--- config.mk ---
export PLATFORM = asap7
export DESIGN_NAME = uart_rx_display_ctrl
export DESIGN_NICKNAME = d
export VERILOG_FILES = /design/src/rtl/uart_rx_display_ctrl.sv
export SDC_FILE = /design/constraint.sdc
export NUM_CORES = 1
export LEC_CHECK = 0
export ABC_AREA = 0
export CAP_MARGIN = 20
export CORE_UTILIZATION = 32
export CORNER = WC
export DETAILED_ROUTE_END_ITERATION = 8
export DONT_BUFFER_PORTS = 1
export HOLD_SLACK_MARGIN = 2.0
export PLACE_DENSITY = 0.48
export SLEW_MARGIN = 20
export SYNTH_ARGS = -nofsm -noshare
export SYNTH_HDL_FRONTEND = slang
export SYNTH_SLANG_ARGS = --single-unit
--- constraint.sdc ---
# times in ps, capacitances in fF
create_clock -name CLK -period 360 [get_ports CLK]
set_input_delay 18 -clock CLK [delete_from_list [all_inputs] [get_ports CLK]]
set_output_delay 18 -clock CLK [all_outputs]
set_load 2 [all_outputs]
--- src/rtl/uart_rx_display_ctrl.sv ---
// Readout controller between the UART RX FIFO and the two-digit hex display.
// Debounced button press -> single FIFO pop -> latch byte into msd/lsd; sticky RX error.
//
// state  | meaning
// -------+----------------------------------------------------------
// IDLE   | waiting for an accepted press
// POP    | fifo_rd_en high for exactly this cycle
// WAIT   | counting down RD_LATENCY cycles, latch read data on last
module uart_rx_display_ctrl #(
    parameter int DEBOUNCE_CYCLES = 8,
    parameter int RD_LATENCY      = 1
) (
    input  logic       CLK,
    input  logic       reset,
    input  logic       display_next,
    input  logic       fifo_empty,
    input  logic [7:0] fifo_rd_data,
    input  logic       rx_error,
    output logic       fifo_rd_en,
    output logic [3:0] data_out_msd,
    output logic [3:0] data_out_lsd,
    output logic       error,
    output logic       rx_hold,
    output logic       underflow
);

    localparam int DB_W = $clog2(DEBOUNCE_CYCLES + 1);
    localparam int WT_W = (RD_LATENCY > 1) ? $clog2(RD_LATENCY) : 1;
    localparam logic [DB_W-1:0] DB_LAST = DB_W'(DEBOUNCE_CYCLES - 1);
    localparam logic [WT_W-1:0] WT_LOAD = WT_W'(RD_LATENCY - 1);

    typedef enum logic [1:0] {
        ST_IDLE,
        ST_POP,
        ST_WAIT
    } state_t;

    state_t state, state_nxt;

    logic            sync1, sync2;
    logic            stable;
    logic [DB_W-1:0] db_cnt;
    logic            press;
    logic [WT_W-1:0] wait_cnt, wait_cnt_nxt;
    logic            underflow_nxt;
    logic            latch;

    always_ff @(posedge CLK) begin
        if (reset) begin
            sync1 <= 1'b0;
            sync2 <= 1'b0;
        end else begin
            sync1 <= display_next;
            sync2 <= sync1;
        end
    end

    // Any cycle where the synchronised level agrees with the stable level restarts the count.
    always_ff @(posedge CLK) begin
        if (reset) begin
            stable <= 1'b0;
            db_cnt <= '0;
            press  <= 1'b0;
        end else begin
            press <= 1'b0;
            if (sync2 == stable) begin
                db_cnt <= '0;
            end else if (db_cnt == DB_LAST) begin
                stable <= ~stable;
                db_cnt <= '0;
                press  <= ~stable;
            end else begin
                db_cnt <= db_cnt + DB_W'(1);
            end
        end
    end

    always_ff @(posedge CLK) begin
        if (reset) begin
            state        <= ST_IDLE;
            wait_cnt     <= '0;
            underflow    <= 1'b0;
            data_out_msd <= 4'h0;
            data_out_lsd <= 4'h0;
        end else begin
            state     <= state_nxt;
            wait_cnt  <= wait_cnt_nxt;
            underflow <= underflow_nxt;
            if (latch) begin
                data_out_msd <= fifo_rd_data[7:4];
                data_out_lsd <= fifo_rd_data[3:0];
            end
        end
    end

    always_comb begin
        state_nxt     = state;
        wait_cnt_nxt  = wait_cnt;
        underflow_nxt = 1'b0;
        latch         = 1'b0;
        case (state)
            ST_IDLE: begin
                if (press) begin
                    if (fifo_empty) begin
                        underflow_nxt = 1'b1;
                    end else begin
                        state_nxt = ST_POP;
                    end
                end
            end
            ST_POP: begin
                state_nxt    = ST_WAIT;
                wait_cnt_nxt = WT_LOAD;
            end
            ST_WAIT: begin
                if (wait_cnt == '0) begin
                    latch     = 1'b1;
                    state_nxt = ST_IDLE;
                end else begin
                    wait_cnt_nxt = wait_cnt - WT_W'(1);
                end
            end
            default: state_nxt = ST_IDLE;
        endcase
    end

    assign fifo_rd_en = (state == ST_POP);

    always_ff @(posedge CLK) begin
        if (reset) begin
            error <= 1'b0;
        end else if (rx_error) begin
            error <= 1'b1;
        end
    end

    assign rx_hold = error;

endmodule

==> impl_metrics.json <==
{
  "layout.cells.non_filler": 140,
  "cpMostUsedCell": "OR3x1",
  "cp-start-kind": "flip-flop",
  "drt-total-wl_um": 184,
  "drt_iter0_drc": 7,
  "tightest_slew_ps": 150,
  "numClockSinks": 20,
  "slowest_stage": "DFFHQNx1",
  "setup_viol": 0,
  "hold_viol": 0,
  "worstPathMaxFanout": 5,
  "end_kind": "flip-flop",
  "p_leak_nw": 155,
  "start_util_pct": 33.4,
  "clk_pin_slew_worst_paths_ps": 49,
  "overflow": 0,
  "fin_crit_ps": 300,
  "hold_class": "input pin to flip-flop",
  "worstHoldPathCells": 2,
  "total_power_uw": 77.9,
  "critPathTopFamily": "simple AND/OR/NAND/NOR gates",
  "ys.flop_type": "DFFHQNx1",
  "portBuffers": 0,
  "grt_util_all_layers_pct": 3.80,
  "cp_num_cells": 4,
  "grt_pass1_vias": 762,
  "synth_fp_nets": 98,
  "p_per_area_mw_per_mm2": 5800,
  "ys_async_sr_fraction_pct": 0,
  "clk_latency_ps": 66,
  "drc": 0,
  "postSynthCellCount": 85,
  "core.rowCount": 22,
  "io_pins": 25,
  "cts_tree": "done",
  "die_x_um": 8.12,
  "critPathMaxStageDelay_ps": 116,
  "drive_above_1_share_pct": 40.6,
  "syn2layout_area_growth_pct": 12.2,
  "cap_violations": 0,
  "worstSetupPathType": "flip-flop to flip-flop",
  "place_ws_ps": 92.8,
  "r2r.worst_path.cells": 4,
  "die_height_um": 8.12,
  "firstDrtPassIters": 3,
  "fin_nets": 111,
  "grt_pass1_wl_um": 317,
  "ys.warnings.count": 1,
  "arrival_ps": 348,
  "slew_violations": 0,
  "worst-path-buf-inv": 1,
  "ys_ff_latch": 20,
  "outcome": "completed",
  "critPathRequiredTime_ps": 408,
  "timing.final.crit_share_pct": 83.3,
  "core_area_um2": 35.9,
  "synth_area_um2": 12.0,
  "max-vdd-ir-drop_mv": 1.32,
  "cts_buffers": 3,
  "cts_resized": 0,
  "finClkSkew_ps": 5.57,
  "clock_path_buffers": 2,
  "finalSetupTns_ps": 0,
  "dp_hpwl_um": 132,
  "reg2reg_slack_ps": 60,
  "slew_headroom_pct": 53.0,
  "max_freq_mhz": 3330,
  "vias_per_cell": 5.05,
  "ant_nets": 0,
  "grt_start_max_net_pins": 17,
  "synth_cell_types": 20,
  "htreeDepth": 1,
  "vias": 707,
  "dp.cells": 117,
  "synth-seq-area-share_pct": 48.7,
  "cts-root-buf": "BUFx2",
  "gp_congestion": 0.488,
  "dieArea_um2": 65.9,
  "syn_area_per_cell_um2": 0.141,
  "diodes": 0,
  "hold_slack_ps": 3.69,
  "path_cells": "OR3x1, OR3x1, AOI21x1, BUFx2",
  "routedWlPerCell_um": 1.31,
  "rsz0062_at_grt": "no",
  "fin_ws_ps": 60.1
}
-- layout make-up --
type                       instances  area (µm²)
clock buffer                       3       0.219
inverter                          15       0.671
fill                             176        22.5
timing repair buffer              20        1.46
sequential                        20        5.83
tap                               44        1.28
multi-input combinational         38        3.98
-- where the power goes --
part           leakage (nW)  switching (mW)  internal [mW]
clock                  2.83          0.0143        0.00676
combinational           101         0.00193        0.00271
sequential             51.2        0.000310         0.0518
total                   155          0.0165         0.0613
-- through the flow --
step	cell area (µm²)	utilization, %
after floorplan	12.0	-
after global routing	13.4	37.4
after CTS	13.4	37.4
final	13.4	37.4
after detailed placement	11.8	32.8
after global placement	11.8	32.8
-- routing by layer --
metal	share of wire (%)	up-vias	track usage, %	wire, µm
M6	0	0	0	0
M1	-	294	-	-
M7	0	-	0	0
M5	7.6	0	1.97	14
M3	43	45	7.39	79
M4	9.2	13	2.68	17
M2	39	355	6.74	72
-- path summary, 6_finish.rpt --
| check | from | to |
|---|---|---|
| worst max register to register | db_cnt[0] | stable |
| worst min register to register | sync1 | sync2 |
| worst max-delay path | db_cnt[0] | stable |
| worst min-delay path | reset | db_cnt[1] |
-- cell families after synthesis --
logic type / synth area share, %
flip-flops: 48.7
buffers and inverters: 18.1
XOR/XNOR: 2.68
AND/OR/NAND/NOR: 19.2
AO/OA/AOI/OAI: 11.3
-- cells in the final DEF, fill, tap and decap left out --
master,synthesis,final
OA21x2,1,1
AND4x1,1,1
NOR2x2,1,1
AOI21x1,1,1
BUFx2,3,23
AO21x1,1,1
NOR3x1,1,1
INVx1,14,14
NOR2x1,1,1
AND5x1,2,2
OAI21x1,1,1
AND2x2,3,3
OA211x2,8,8
AND3x1,5,5
DFFHQNx1,20,20
XOR2x2,2,2
INVx2,1,1
OR3x1,10,10
-- state kept, by name (all words and copies together), names as in the netlist --
| register | cells |
|---|---|
| underflow | 1 |
| error | 1 |
| press | 1 |
| stable | 1 |
| data_out_lsd | 4 |
| sync1 | 1 |
| data_out_msd | 4 |
| db_cnt | 4 |
| sync2 | 1 |
| state | 2 |
-- cells in the mapped netlist, types with 2 or more instances --
| master | number | area, µm² |
|---|---|---|
| AND2x2 | 3 | 0.262 |
| AND3x1 | 5 | 0.437 |
| AND5x1 | 2 | 0.233 |
| BUFx2 | 3 | 0.219 |
| BUFx6f | 8 | 1.17 |
| DFFHQNx1 | 20 | 5.83 |
| INVx1 | 14 | 0.612 |
| OA211x2 | 8 | 0.933 |
| OR3x1 | 10 | 0.875 |
| XOR2x2 | 2 | 0.321 |
-- timing repair --
action                    4_1_cts  5_1_grt
hold buffers                   20        0
setup buffers                   0        0
hold endpoints to repair       14        0
Note: power is estimated with default switching activity, not from simulation.
